--- src/rtl/keypad_pkg.sv ---
// keypad_pkg: shared FSM state type, "no key" sentinel and code-width helper
// for keypad_matrix_scanner.
package keypad_pkg;

    typedef enum logic {
        ST_IDLE,
        ST_DOWN
    } kp_state_e;

    // Candidates carry one extra MSB; when set it means "no key pressed", which
    // also makes "none" compare above every real code.
    localparam logic KP_NONE_FLAG = 1'b1;

    function automatic int kp_code_w(input int rows, input int cols);
        return (rows * cols > 2) ? $clog2(rows * cols) : 1;
    endfunction

endpackage

--- src/rtl/keypad_scan_timer.sv ---
// keypad_scan_timer: row-dwell divider, tick pulse, row index, frame-end pulse
// and the registered active-low row strobe; cleared by rst or start low.
module keypad_scan_timer
    import keypad_pkg::*;
#(
    parameter  int ROWS     = 4,
    parameter  int SCAN_DIV = 250000,
    localparam int RW       = $clog2(ROWS)
) (
    input  logic            clk,
    input  logic            rst,
    input  logic            start,
    output logic            tick,
    output logic            frame_end,
    output logic [RW-1:0]   row_idx,
    output logic [ROWS-1:0] row
);

    localparam int DW = $clog2(SCAN_DIV);

    logic [DW-1:0] div_q;
    logic          running_q;
    logic [RW-1:0] idx_nxt;

    // The divider only runs once a row is actually driven, so the first dwell is full length.
    assign tick      = running_q && start && (div_q == DW'(SCAN_DIV - 1));
    assign frame_end = tick && (row_idx == RW'(ROWS - 1));

    always_comb begin
        idx_nxt = row_idx;
        if (tick) begin
            idx_nxt = (row_idx == RW'(ROWS - 1)) ? '0 : row_idx + 1'b1;
        end
    end

    // NOTE: rst is synchronous and start low shares the same clear path; state uses <= only.
    always_ff @(posedge clk) begin
        if (rst || !start) begin
            div_q     <= '0;
            running_q <= 1'b0;
            row_idx   <= '0;
            row       <= '1;
        end else begin
            running_q <= 1'b1;
            if (running_q) begin
                div_q <= tick ? '0 : div_q + 1'b1;
            end
            row_idx <= idx_nxt;
            row     <= ~(ROWS'(1) << idx_nxt);
        end
    end

endmodule

--- src/rtl/keypad_matrix_scanner.sv ---
// keypad_matrix_scanner: scans a ROWSxCOLS keypad, debounces per frame and emits
// one encoded key event per press on valid/ready. Auto-repeat: KEYPAD_REPEAT_EN.
module keypad_matrix_scanner
    import keypad_pkg::*;
#(
    parameter  int ROWS         = 4,
    parameter  int COLS         = 4,
    parameter  int SCAN_DIV     = 250000,
    parameter  int DEBOUNCE     = 4,
    parameter  int REPEAT_DELAY = 50,
    parameter  int REPEAT_RATE  = 10,
    localparam int KW           = kp_code_w(ROWS, COLS)
) (
    input  logic            clk,
    input  logic            rst,
    input  logic            start,
    input  logic [COLS-1:0] column,
    output logic [ROWS-1:0] row,
    output logic [KW-1:0]   key_code,
    output logic            key_valid,
    input  logic            key_ready,
    output logic            key_held,
    output logic            overrun
);

    localparam int RW = $clog2(ROWS);
    localparam int CW = KW + 1;
    localparam int SW = $clog2(DEBOUNCE + 1);
    localparam logic [CW-1:0] CAND_NONE = {KP_NONE_FLAG, {KW{1'b0}}};

    if (ROWS < 2 || COLS < 2 || SCAN_DIV < 2 || DEBOUNCE < 1 ||
        REPEAT_DELAY < 1 || REPEAT_RATE < 1) begin : g_param_check
        $error("keypad_matrix_scanner: parameter out of range");
    end

    logic          tick;
    logic          frame_end;
    logic [RW-1:0] row_idx;

    keypad_scan_timer #(
        .ROWS     (ROWS),
        .SCAN_DIV (SCAN_DIV)
    ) u_timer (
        .clk       (clk),
        .rst       (rst),
        .start     (start),
        .tick      (tick),
        .frame_end (frame_end),
        .row_idx   (row_idx),
        .row       (row)
    );

    logic [CW-1:0] row_cand, frame_cand, cur_cand_q, prev_cand_q;
    logic [SW-1:0] stable_q, stable_nxt;
    logic          stable_hit;
    kp_state_e     state_q, state_d;
    logic [KW-1:0] held_code_q, held_code_d;
    logic          emit;
    logic [KW-1:0] emit_code;
    logic          rep_fire;

    // Lowest pressed column wins; rows are scanned in ascending order so min() keeps the lowest code.
    always_comb begin
        row_cand = CAND_NONE;
        for (int c = COLS - 1; c >= 0; c--) begin
            if (!column[c]) row_cand = {1'b0, KW'(int'(row_idx) * COLS + c)};
        end
        frame_cand = (row_cand < cur_cand_q) ? row_cand : cur_cand_q;
    end

    always_comb begin
        if (frame_cand != prev_cand_q)      stable_nxt = SW'(1);
        else if (stable_q == SW'(DEBOUNCE)) stable_nxt = stable_q;
        else                                stable_nxt = stable_q + 1'b1;
    end

    assign stable_hit = (stable_nxt == SW'(DEBOUNCE));

    always_ff @(posedge clk) begin
        if (rst || !start) begin
            cur_cand_q  <= CAND_NONE;
            prev_cand_q <= CAND_NONE;
            stable_q    <= '0;
        end else if (frame_end) begin
            cur_cand_q  <= CAND_NONE;
            prev_cand_q <= frame_cand;
            stable_q    <= stable_nxt;
        end else if (tick) begin
            cur_cand_q  <= frame_cand;
        end
    end

`ifdef KEYPAD_REPEAT_EN
    localparam int RP_MAX = (REPEAT_DELAY > REPEAT_RATE) ? REPEAT_DELAY : REPEAT_RATE;
    localparam int RPW    = $clog2(RP_MAX + 1);

    logic [RPW-1:0] rep_cnt_q, rep_cnt_inc;
    logic           rep_phase_q;
    logic           same_hold;

    assign same_hold   = frame_end && (state_q == ST_DOWN) && stable_hit && !frame_cand[KW] &&
                         (frame_cand[KW-1:0] == held_code_q);
    assign rep_cnt_inc = rep_cnt_q + 1'b1;
    assign rep_fire    = same_hold &&
                         (rep_cnt_inc == (rep_phase_q ? RPW'(REPEAT_RATE) : RPW'(REPEAT_DELAY)));

    // Counter restarts on every fresh accept and whenever the FSM is not holding a key.
    always_ff @(posedge clk) begin
        if (rst || state_q != ST_DOWN || (emit && !rep_fire)) begin
            rep_cnt_q   <= '0;
            rep_phase_q <= 1'b0;
        end else if (rep_fire) begin
            rep_cnt_q   <= '0;
            rep_phase_q <= 1'b1;
        end else if (same_hold) begin
            rep_cnt_q   <= rep_cnt_inc;
        end
    end
`else
    assign rep_fire = 1'b0;
`endif

    // NOTE: every always_comb output gets a default first so no latch is inferred.
    always_comb begin
        state_d     = state_q;
        held_code_d = held_code_q;
        emit        = 1'b0;
        emit_code   = frame_cand[KW-1:0];
        if (!start) begin
            state_d = ST_IDLE;
        end else if (frame_end && stable_hit) begin
            case (state_q)
                ST_IDLE: begin
                    if (!frame_cand[KW]) begin
                        state_d     = ST_DOWN;
                        held_code_d = frame_cand[KW-1:0];
                        emit        = 1'b1;
                    end
                end
                ST_DOWN: begin
                    if (frame_cand[KW]) begin
                        state_d = ST_IDLE;
                    end else if (frame_cand[KW-1:0] != held_code_q) begin
                        held_code_d = frame_cand[KW-1:0];
                        emit        = 1'b1;
                    end else if (rep_fire) begin
                        emit = 1'b1;
                    end
                end
                default: state_d = ST_IDLE;
            endcase
        end
    end

    always_ff @(posedge clk) begin
        if (rst) begin
            state_q     <= ST_IDLE;
            held_code_q <= '0;
        end else begin
            state_q     <= state_d;
            held_code_q <= held_code_d;
        end
    end

    assign key_held = (state_q == ST_DOWN);

    // An event may replace a pending one only when that one is being accepted this cycle.
    always_ff @(posedge clk) begin
        if (rst) begin
            key_code  <= '0;
            key_valid <= 1'b0;
            overrun   <= 1'b0;
        end else if (emit) begin
            if (!key_valid || key_ready) begin
                key_code  <= emit_code;
                key_valid <= 1'b1;
            end else begin
                overrun   <= 1'b1;
            end
        end else if (key_ready) begin
            key_valid <= 1'b0;
        end
    end

endmodule

--- config.mk ---
export PLATFORM = asap7
export DESIGN_NAME = keypad_matrix_scanner
export DESIGN_NICKNAME = d
export VERILOG_FILES = /design/src/rtl/keypad_pkg.sv /design/src/rtl/keypad_scan_timer.sv /design/src/rtl/keypad_matrix_scanner.sv
export SDC_FILE = /design/constraint.sdc
export NUM_CORES = 1
export LEC_CHECK = 0
export ABC_AREA = 1
export BUFFER_PORTS_ARGS = -buffer_cell BUFx2_ASAP7_75t_R
export CAP_MARGIN = 10
export CORE_UTILIZATION = 44
export CORNER = TC
export CTS_CLUSTER_DIAMETER = 30
export CTS_CLUSTER_SIZE = 14
export DETAILED_ROUTE_END_ITERATION = 8
export GPL_TIMING_DRIVEN = 0
export PLACE_DENSITY = 0.64
export SLEW_MARGIN = 20
export SYNTH_ARGS = -nofsm -noshare
export SYNTH_HDL_FRONTEND = slang
export SYNTH_SLANG_ARGS = --single-unit
--- constraint.sdc ---
# times in ps, capacitances in fF
create_clock -name clk -period 485 [get_ports clk]
set_input_delay 24.25 -clock clk [delete_from_list [all_inputs] [get_ports clk]]
set_output_delay 24.25 -clock clk [all_outputs]
set_load 2 [all_outputs]
==> results by group, run 1 <==
Run status
  • Outcome: completed

Timing
  • Final setup fails: 0
  • Min Tclk post-route: roughly 470 ps
  • Setup Skew: 6.55 ps
  • Max Fclk: 2.15 GHz
  • Slew Viols, Final: 0
  • Hold Violations, Final: 0
  • Setup TNS: 0 ps
  • Final Cycle Share: 0.959
  • Normalized max-slew margin: 0.764
  • RSZ-0062 raised after global routing: no
  • Worst-Margin Slew: 75.4 ps

Clock tree
  • CTS buffer count: 5
  • H-tree levels: 2
  • Worst-Skew Late Latency: approximately 59 ps
  • Clock transition at the registers of the reported paths: 49 ps
  • TritonCTS Sinks: approximately 50
  • CTS root buf: BUFx2
  • CTS max path bufs: 2
  • TritonCTS clock tree: built

Detailed routing
  • Final wirelength: 771 um
  • Via/cell ratio: ~6.3
  • Pre-antenna DRT Iters: 4
  • Post-detailed-route count of antenna-violating nets: 0
  • Via count: 3088
  • Remaining DRCs: 0
  • Drt wl/cell: 1.58 um
  • Initial DRC count: 69

Final layout
  • Area growth from synthesis to layout: 9.18%
  • FF/Latch Area: roughly 14 sq um
  • Most frequent cells in the layout: INVx1 (69), DFFHQNx1 (49), NAND2x1 (47)
  • Multi-input logic area: roughly 28 sq um
  • Finished Layout Cells: just under 500
  • Layout cell share with drive strength beyond 1: 0.199
  • # diodes: 0
  • Filler Cell Count: between 500 and 600
  • Leading cell type in the layout, fill and taps excluded: INVx1
  • Final nets: 420

Worst setup path
  • Crit path DAT: ~500 ps
  • Worst stage delay on the critical path: between 70 and 80 ps
  • Critical-path cell list: INVx1 > OAI21x1 > INVx1 > NOR2x1 > NOR3x1 > NOR2x2 > NAND2x1 > AOI21x1 > OAI22x1 > NOR2x1 > AOI21x1 > NAND3x2 > NOR2x1 > OA21x2
  • Critical path peak fanout: 9
  • Setup CP Type: flop to flop
  • Critical Path Source: cur_cand_q[1]
  • Crit path buffers/inverters: 2
  • Worst R2R Start: cur_cand_q[1]
  • Nature of the critical path endpoint: flop
  • CP startpoint kind: flop
  • Worst EP required: ~530 ps
  • Crit path max-delay cell type: DFFHQNx1
  • Delay-heaviest family, CP: simple AND/OR/NAND/NOR gates
  • CP most frequent cell: NOR2x1

Placement
  • Routability cong.: between 0.5 and 0.6
  • Port Buffers: 17
  • Placed Cells: 478
  • Dpl hpwl: 610 um

Yosys
  • XOR/XNOR share of the synthesized area: 0.00353
  • Async S/R FF share, synth: 0
  • Post-synthesis cell count: 387
  • Netlist Area Pre-Place: 45.4 sq um
  • Yosys cell types: 28
  • Compound-Gate Fraction of Synth Area: 0.236
  • Average size of a mapped cell: ~0.12 sq um
  • Simple-Gate Fraction of Synth Area: 0.368
  • Top FF cell, synth: DFFHQNx1
  • Combinational family with the most area after synthesis: simple AND/OR/NAND/NOR gates
  • Yosys warns: 1
  • Net Count, Synth: 395
  • Yosys reg bits: 49
  • Post-synthesis adder-cell area fraction: 0
  • Seq/Total Area, Yosys: 0.315

Pwr
  • Total chip power: just under 0.0002 W
  • LEAKAGE: between 40 and 50 nW
  • Peak supply drop: roughly 1300 uV
  • Pwr Density: 3920 nW/um^2

Die
  • # IOs: 19
  • Initial Util: 0.450
  • Die ar.: 148 sq um
  • FP Rows: 37
  • Core Area: roughly 100 sq um
  • Die Wd: about 12 um
  • Die Y: 12.2 um

Global route
  • Number of global-route vias before repair: around 2900
  • Global-route wire length before repair: roughly 1300 um
  • Largest net degree at the start of global routing: 17
  • Grt ovf: 0
  • Total GRT Usage: 0.0653

Job
  • Max-cap violation count: 0

Min path
  • Min-Delay Path Class: input port to flop
  • HP Start: rst
==> report_power, final <==
group          leakage (nW)  internal [W]  switching (W)
combinational          31.5    0.00000604      0.0000136
clock                 0.648     0.0000140      0.0000420
sequential             10.7      0.000119    0.000000330
total                  42.8      0.000139      0.0000559
==> area by class of cell <==
cell class | count | share of cell area
plain buffers | 6 | 0.00882
clock buffers | 5 | 0.00735
multi-input cells | 261 | 0.557
flip-flops and latches | 49 | 0.288
well taps | 74 | 0.0435
repair buffers | 18 | 0.0265
inverters | 71 | 0.0632
clock inverters | 3 | 0.00529
==> registers in the layout, summed over array words and instances (netlist names), 2 cells and up <==
signal,cells
u_timer.div_q,18
u_timer.row_idx,2
held_code_q,4
prev_cand_q,5
key_code,4
stable_q,3
u_timer.row,4
cur_cand_q,5
==> worst register-to-register path, delay by kind of cell (launching register included) <==
kind            cells  stage delay [ps]
flops               1               80
buf+inv             2               48
compound gates      5              117
simple gates        7              210
==> stage by stage <==
| stage | instance area [sq um] | utilization | setup slack [ps] | hold WS [ps] |
|---|---|---|---|---|
| 3_5_place_dp | 48.8 | 0.484 | 9.95 | 56.4 |
| 5_1_grt | 49.6 | 0.492 | 3.09 | 0.869 |
| 4_1_cts | 49.5 | 0.491 | 3.52 | 0.740 |
| 6_report | 49.6 | 0.492 | 19.7 | 0.625 |
| 3_3_place_gp | 48.8 | 0.484 | 12.0 | 55.8 |
| 2_1_floorplan | 45.4 | - | 50.0 | 49.9 |
==> timing repair <==
action                                  CTS  global route
setup buffers                             0             0
endpoints found under the hold margin     6             0
hold buffers                              1             0
endpoints found under the setup margin    0             9
gates resized for setup                   0             2
==> Yosys cell counts (7+ instances only) <==
library cell | number | area (sq um)
NOR2x1 | 42 | 3.67
AND3x1 | 19 | 1.66
OA21x2 | 23 | 2.35
OR3x1 | 7 | 0.612
AOI21x1 | 29 | 3.38
NAND2x1 | 48 | 4.20
INVx1 | 70 | 3.06
OAI21x1 | 23 | 2.68
NAND3x1 | 11 | 1.76
DFFHQNx1 | 49 | 14.3
AO21x1 | 10 | 0.875
AND2x2 | 11 | 0.962
AO32x1 | 7 | 0.816
==> routing by layer <==
metal  wire length, um  vias up  track usage
M3                 403      101        0.142
M2                 312     1657        0.147
M7                   0        -            0
M6                   0        0            0
M1                   -     1316            -
M4                  42       14       0.0153
M5                  12        0       0.0114
==> final timing paths <==
path	to	slack, ps	cells past startpoint
max	held_code_q[2]	20	14
min	key_code[3]	0.6	3
max reg2reg	held_code_q[2]	20	14
min reg2reg	prev_cand_q[4]	57	1
==> logic make-up (layout without fill, tap and decap cells) <==
kind of cell,after synthesis,after routing
and+or+nand+nor,164,164
AOI/OAI and AO/OA,96,96
buffers and inverters,77,103
DFF,49,49
xor gates and xnor gates,1,1
Note: power is estimated with default switching activity, not from simulation.
==> inputs of run 2 (changes only) <==
==> constraint.sdc (replaced) <==
# times in ps, capacitances in fF
create_clock -name clk -period 440 [get_ports clk]
set_input_delay 22 -clock clk [delete_from_list [all_inputs] [get_ports clk]]
set_output_delay 22 -clock clk [all_outputs]
set_load 2 [all_outputs]
==> run 2 against run 1 <==
Effect of this change: die area unchanged; clock skew rose by 0.13 ps; total power is 11% higher; register-to-register slack got worse by 15 ps; non-clock buffer count is 14 higher; critical path depth increased by 1; cell count increased by 3.3%; core utilization is 2.3 points higher; maximum frequency is 6.8% higher; first-iteration DRC count is 12% lower.
==> results by group, run 2 (synthesis gave the netlist of run 1 again) <==
Die
  • Die Y: 12.2 um (unchanged)
  • Die ar.: 148 sq um (unchanged)
  • # IOs: 19 (unchanged)
  • Initial Util: 0.450 (unchanged)
  • Core Area: 101 sq um (unchanged)
  • Die Wd: 12.2 um (unchanged)
  • FP Rows: 37 (unchanged)

Job
  • Max-cap violation count: 0 (unchanged)

Clock tree
  • TritonCTS clock tree: built
  • Clock transition at the registers of the reported paths: 50 ps (about the same)
  • H-tree levels: 2 (unchanged)
  • CTS buffer count: 5 (unchanged)
  • CTS root buf: BUFx2
  • TritonCTS Sinks: 49 (unchanged)
  • CTS max path bufs: 2 (unchanged)
  • Worst-Skew Late Latency: 59 ps (about the same)

Pwr
  • Power share of the combinational group: 0.109 (+0.008)
  • Sw frac: 0.291 (+0.00366)
  • Pwr Density: 4170 nW/um^2 (+6.4%)
  • LEAKAGE: 46.8 nW (+9.4%)
  • Pint: 0.000153 W (+11%)
  • Sequential share of power: 0.605 (-0.006)
  • Net load switching power: 0.0000630 W (+13%)
  • Peak supply drop: 1490 uV (+11%)
  • Clk pwr share: 0.287 (about the same)

Detailed routing
  • Final wirelength: 824 um (+6.9%)
  • Via/cell ratio: 6.42 (+1.2%)
  • Via count: 3228 (+4.5%)
  • Post-detailed-route count of antenna-violating nets: 0 (unchanged)
  • Pre-antenna DRT Iters: 4 (unchanged)
  • Drt wl/cell: 1.64 um (+3.5%)
  • Remaining DRCs: 0 (unchanged)
  • Initial DRC count: 61 (-12%)

Timing
  • Min Tclk post-route: 436 ps (-29.5 ps)
  • Max Fclk: 2.29 GHz (+6.8%)
  • Setup WS post-layout: 4.20 ps (-15.5 ps)
  • Slew Viols, Final: 0 (unchanged)
  • Worst-Margin Slew: 74.5 ps (-0.929 ps)
  • Setup Skew: 6.68 ps (+0.129 ps)
  • Final Cycle Share: 0.990 (+0.0310)
  • Final hold slack: 6.62 ps (+6.00 ps)
  • Normalized max-slew margin: 0.767 (+0.00290)
  • Final setup fails: 0 (unchanged)
  • RSZ-0062 raised after global routing: yes
  • Hold Violations, Final: 0 (unchanged)

Worst setup path
  • Worst EP required: 489 ps (-44 ps)
  • Setup CP Type: flop to flop
  • Critical path peak fanout: 5 (-4)
  • Delay-heaviest family, CP: compound AO/OA/AOI/OAI gates
  • Nature of the critical path endpoint: flop
  • Worst R2R Start: cur_cand_q[3]
  • CP startpoint kind: flop
  • Critical-path cell list: INVx2 > NOR2x2 > AO21x1 > NAND2x1 > AOI21x1 > BUFx3 > AO21x2 > AOI21x1 > NOR2x1 > NOR2x1 > NAND2x1 > OAI21x1 > NOR3x2 > NOR2x1 > OA21x2
  • Crit path DAT: 485 ps (-29 ps)
  • R2R Setup Slk: 4 ps (-15 ps)
  • CP most frequent cell: NOR2x1
  • Critical Path Source: cur_cand_q[3]
  • Crit path max-delay cell type: DFFHQNx1
  • Worst stage delay on the critical path: 67 ps (-12 ps)
  • Crit path buffers/inverters: 2 (unchanged)

Global route
  • Grt ovf: 0 (unchanged)
  • Largest net degree at the start of global routing: 17 (unchanged)
  • Number of global-route vias before repair: 2977 (+0.95%)
  • Total GRT Usage: 0.0659 (+0.000616)
  • Global-route wire length before repair: 1310 um (+0.85%)

Final layout
  • Final nets: 436 (+3.8%)
  • # diodes: 0 (unchanged)
  • Top reg by flops: u_timer.div_q
  • Filler Cell Count: 551 (+0.92%)
  • Area growth from synthesis to layout: 14.3%
  • Leading cell type in the layout, fill and taps excluded: INVx1
  • Largest regs: u_timer.div_q: 18 flops, cur_cand_q: 5 flops, prev_cand_q: 5 flops
  • Max reg flops: 18 (unchanged)
  • Most frequent cells in the layout: INVx1 (67), DFFHQNx1 (49), NAND2x1 (43)
  • Layout cell share with drive strength beyond 1: 0.252 (+0.0532)
  • Final instance area: 51.9 sq um (+4.7%)

Min path
  • Min-Delay Path Class: input port to flop
  • HP Start: key_ready

Placement
  • Port Buffers: 17 (unchanged)
  • Place WS: -35.0 ps (-45.0 ps)
  • Routability cong.: 0.538 (unchanged)
  • Dpl hpwl: 610 um (unchanged)
  • Placed Area: 48.8 sq um (unchanged)

Run status
  • Outcome: completed
## run 2: cell types whose count changed in the layout (fill, tap and decap cells not counted), sizes merged
cell,change
BUF,+14
NAND3,+1
NOR3,+1
## run 2: worst paths after layout
| path | depth (start not counted) | end |
|---|---|---|
| worst max-delay path | 15 | held_code_q[2] |
| worst min-delay path | 4 | key_code[0] |
| worst max register to register | 15 | held_code_q[2] |
| worst min register to register | 1 | prev_cand_q[4] |
## run 2: routing by layer
layer / wire length, um / part of all wire / global-route usage / up-vias
M7: 0 / 0 / 0 / -
M6: 0 / 0 / 0 / 0
M5: 13 / 0.016 / 0.0114 / 0
M4: 44 / 0.053 / 0.0153 / 15
M3: 435 / 0.53 / 0.145 / 100
M2: 332 / 0.40 / 0.146 / 1763
M1: - / - / - / 1350
## run 2: final cells by class
| class | instances | area (sq um) | share of cell area |
|---|---|---|---|
| buffer | 6 | 0.437 | 0.00842 |
| sequential | 49 | 14.3 | 0.275 |
| multi-input combinational | 263 | 28.6 | 0.552 |
| clock inverter | 3 | 0.262 | 0.00505 |
| tap | 74 | 2.16 | 0.0416 |
| timing repair buffer | 32 | 2.58 | 0.0497 |
| clock buffer | 5 | 0.365 | 0.00702 |
| inverter | 71 | 3.19 | 0.0615 |
## run 2: worst register-to-register path, stage by stage, from the launching register on
cell and delay (ps):
DFFHQNx1 67, INVx2 24, NOR2x2 18, AO21x1 25, NAND2x1 24, AOI21x1 32
BUFx3 29, AO21x2 29, AOI21x1 20, NOR2x1 15, NOR2x1 17, NAND2x1 16
OAI21x1 31, NOR3x2 37, NOR2x1 18, OA21x2 25
## run 2: through the flow
| stage | total power (W) | setup TNS [ps] | util | std cells |
|---|---|---|---|---|
| finish | 0.000217 | 0 | 0.515 | 503 |
| global route | 0.000222 | -30.7 | 0.515 | 503 |
| CTS | 0.000217 | 0 | 0.498 | 492 |
| detailed placement | 0.000159 | -246 | 0.484 | 478 |
| global placement | 0.000159 | -227 | 0.484 | 478 |
| floorplan | 0.000155 | 0 | - | 387 |
## run 2: power by group through the flow
stage | Combinational (W) | Clock [W] | Sequential, W
finish | 0.0000235 | 0.0000620 | 0.000131
floorplan | 0.0000174 | 0 | 0.000137
global route | 0.0000249 | 0.0000664 | 0.000131
global placement | 0.0000216 | 0 | 0.000137
detailed placement | 0.0000216 | 0 | 0.000137
CTS | 0.0000224 | 0.0000632 | 0.000131
## run 2: repair_timing
action	4_1_cts	5_1_grt
endpoints found under the hold margin	6	0
hold buffers	2	0
endpoints found under the setup margin	11	10
gates resized for setup	3	13
pin swaps	3	25
setup buffers	4	9
cloned	0	2
==> inputs of run 3 (changes only) <==
--- a/config.mk
+++ b/config.mk
@@ -10,12 +10,13 @@
 export CAP_MARGIN = 10
 export CORE_UTILIZATION = 44
 export CORNER = TC
-export CTS_CLUSTER_DIAMETER = 30
 export CTS_CLUSTER_SIZE = 14
 export DETAILED_ROUTE_END_ITERATION = 8
 export GPL_TIMING_DRIVEN = 0
-export PLACE_DENSITY = 0.64
+export PLACE_DENSITY = 0.63
 export SLEW_MARGIN = 20
 export SYNTH_ARGS = -nofsm -noshare
 export SYNTH_HDL_FRONTEND = slang
+export SYNTH_HIERARCHICAL = 1
+export SYNTH_MINIMUM_KEEP_SIZE = 0
 export SYNTH_SLANG_ARGS = --single-unit
==> run 3 against run 2 <==
Effect of this change: synthesized cell count increased by 14%; clock-buffer cell count increased by 3; critical path type unchanged; critical endpoint is now key_code[2]; wire length grew 9.3%.
==> results by group, run 3 <==
Final layout
  • Area growth from synthesis to layout: 11.5%
  • # diodes: 0 (unchanged)
  • Post-layout util: 0.497 (-0.0181)
  • Top reg by flops: u_timer/div_q
  • Layout cell share with drive strength beyond 1: 0.275 (+0.0233)
  • Most frequent cells in the layout: INVx1 (71), DFFHQNx1 (49), NOR2x1 (41)
  • Leading cell type in the layout, fill and taps excluded: INVx1
  • Filler Cell Count: 646 (+17%)
  • Final nets: 487 (+12%)
  • Max reg flops: 18 (unchanged)
  • Largest regs: u_timer/div_q: 18 flops, cur_cand_q: 5 flops, prev_cand_q: 5 flops

Placement
  • Place WS: -18.8 ps (+16.2 ps)
  • Port Buffers: 18 (+1)
  • Dpl hpwl: 741 um (+21%)
  • Routability cong.: 0.529 (-1.7%)

Worst setup path
  • Crit path DAT: 465 ps (-20 ps)
  • Setup CP Type: flop to flop
  • Critical path peak fanout: 7 (+2)
  • CP startpoint kind: flop
  • Nature of the critical path endpoint: flop
  • Worst EP required: 485 ps (-3 ps)

Die
  • Die Wd: 13.2 um (+8.3%)
  • Initial Util: 0.445 (-0.00492)
  • Die Y: 13.2 um (+8.3%)
  • # IOs: 19 (unchanged)
  • FP Rows: 41 (+11%)
  • Core Area: 123 sq um (+22%)
  • Die ar.: 173 sq um (+17%)

Yosys
  • Synth top area cells: DFFHQNx1 (26%), AOI21x1 (8.5%), NAND3x1 (7.9%)
  • Net Count, Synth: 449 (+14%)
  • Share of Yosys cell area claimed by the top area cell type: 0.261 (-0.0540)
  • Compound-Gate Fraction of Synth Area: 0.214 (-0.0224)
  • Yosys cell types: 35 (+25%)
  • Async S/R FF share, synth: 0 (unchanged)
  • Average size of a mapped cell: 0.124 sq um (+6.0%)
  • Yosys reg bits: 49 (unchanged)
  • Simple-Gate Fraction of Synth Area: 0.421 (+0.0533)
  • Seq/Total Area, Yosys: 0.261 (-0.0540)
  • Leading area contributor after synthesis: DFFHQNx1
  • Netlist Area Pre-Place: 54.8 sq um (+21%)
  • Combinational family with the most area after synthesis: simple AND/OR/NAND/NOR gates
  • XOR/XNOR share of the synthesized area: 0.00877 (+0.00524)
  • Yosys warns: 33 (+32)
  • Post-synthesis cell count: 441 (+14%)
  • Cell with the most instances after synthesis: INVx1
  • Top FF cell, synth: DFFHQNx1
  • Post-synthesis adder-cell area fraction: 0 (unchanged)
  • Post-synth top cells: INVx1 (73), DFFHQNx1 (49), NOR2x1 (41), AOI21x1 (40), NAND2x1 (35)

Clock tree
  • CTS root buf: BUFx4
  • Clock transition at the registers of the reported paths: 27 ps (-23 ps)
  • CTS max path bufs: 2 (unchanged)
  • CTS buffer count: 5 (unchanged)
  • TritonCTS Sinks: 49 (unchanged)
  • H-tree levels: 2 (unchanged)
  • Worst-Skew Late Latency: 59 ps (about the same)
  • TritonCTS clock tree: built

Timing
  • Normalized max-slew margin: 0.711 (-0.0560)
  • Setup WS post-layout: 20.7 ps (+16.5 ps)
  • Slew Viols, Final: 0 (unchanged)
  • Min Tclk post-route: 419 ps (-16.5 ps)
  • RSZ-0062 raised after global routing: no
  • Final hold slack: 10.2 ps (+3.57 ps)
  • Setup Skew: 5.42 ps (-1.25 ps)
  • Final Cycle Share: 0.953 (-0.0374)
  • Final setup fails: 0 (unchanged)
  • Worst-Margin Slew: 92.4 ps (+17.9 ps)
  • Max Fclk: 2.38 GHz (+3.9%)
  • Hold Violations, Final: 0 (unchanged)

Detailed routing
  • Via count: 3494 (+8.2%)
  • DR WL M3: 479 um (+10%)
  • Post-detailed-route count of antenna-violating nets: 0 (unchanged)
  • Remaining DRCs: 0 (unchanged)
  • Final wirelength: 901 um (+9.3%)
  • Initial DRC count: 41 (-33%)
  • Via/cell ratio: 6.22 (-3.1%)
  • DR WL M4: 33 um (-25%)
  • Pre-antenna DRT Iters: 2 (-2)
  • Drt wl/cell: 1.60 um (-2.1%)
  • M2 wire length: 371 um (+12%)

Global route
  • Number of global-route vias before repair: 3478 (+17%)
  • Global-route wire length before repair: 1540 um (+18%)
  • Largest net degree at the start of global routing: 15 (-2)
  • Total GRT Usage: 0.0663 (+0.000389)
  • Grt ovf: 0 (unchanged)

Run status
  • Outcome: completed

Pwr
  • Pwr Density: 3890 nW/um^2 (-6.8%)
  • LEAKAGE: 54.3 nW (+16%)
  • Peak supply drop: 2270 uV (+52%)

Job
  • Max-cap violation count: 0 (unchanged)

Min path
  • Min-Delay Path Class: input port to flop
==> run 3: cell count changes after synthesis, moves of 11 or more <==
| cell | delta |
|---|---|
| AOI21x1 | +11 |
| NAND2x1 | -13 |
| NAND3x1 | +16 |
| NOR2x2 | +13 |
| OA21x2 | -18 |
==> run 3: layer usage <==
metal	track usage	share of wire	up-vias
M5	0.0151	0.019	0
M4	0.0125	0.037	19
M2	0.145	0.41	1898
M1	-	-	1492
M3	0.147	0.53	85
M6	0	0	0
M7	0	0	-
==> run 3: layout make-up <==
type / instances / area [sq um] / area share
buffer: 10 / 1.20 / 0.0196
clock buffer: 8 / 0.948 / 0.0155
tap: 82 / 2.39 / 0.0391
multi-input combinational: 297 / 35.7 / 0.584
sequential: 49 / 14.3 / 0.234
timing repair buffer: 30 / 2.52 / 0.0412
inverter: 86 / 4.11 / 0.0672
==> run 3: final timing paths <==
kind	start	to	slack (ps)	cells past startpoint
worst max register to register	u_timer/row_idx[0]	key_code[2]	21	16
worst max-delay path	u_timer/row_idx[0]	key_code[2]	21	16
worst min-delay path	rst	u_timer/running_q	10	3
worst min register to register	overrun	overrun	54	1
==> run 3: report_power, final <==
part / switching, W / internal, W
Sequential: 0.000000381 / 0.000131
Combinational: 0.0000176 / 0.00000780
Clock: 0.0000425 / 0.0000385
==> run 3: per-stage QoR <==
step | std cells | instance area [sq um] | power, W | setup TNS, ps
6_report | 562 | 61.1 | 0.000238 | 0
5_1_grt | 562 | 61.1 | 0.000245 | 0
3_3_place_gp | 541 | 58.5 | 0.000162 | -43.6
2_1_floorplan | 441 | 54.8 | 0.000157 | 0
3_5_place_dp | 541 | 58.5 | 0.000162 | -84.5
4_1_cts | 558 | 60.5 | 0.000240 | 0
==> run 3: cell families after synthesis <==
kind of cell           Yosys count
buffers and inverters           96
AND/OR/NAND/NOR                190
AO/OA/AOI/OAI                  103
flip-flops                      49
XOR/XNOR                         3
==> run 3: what timing repair did <==
item	4_1_cts	5_1_grt
pin swaps	2	4
hold endpoints to repair	1	0
resized for setup	1	3
hold buffers	1	0
setup endpoints to repair	8	10
setup buffers	8	3
gates cloned	0	1
==> run 3: critical path, stage by stage (launching register included) <==
cell	delay (ps)
DFFHQNx1	52
BUFx2	32
INVx2	20
OAI21x1	27
NOR2x1	18
NOR2x1	20
NAND3x2	34
BUFx6f	28
NAND3x1	16
AOI21x1	19
NOR2x1	21
NAND3x1	22
OAI21x1	26
NOR3x2	24
BUFx6f	22
NAND3x1	10
AOI21x1	14
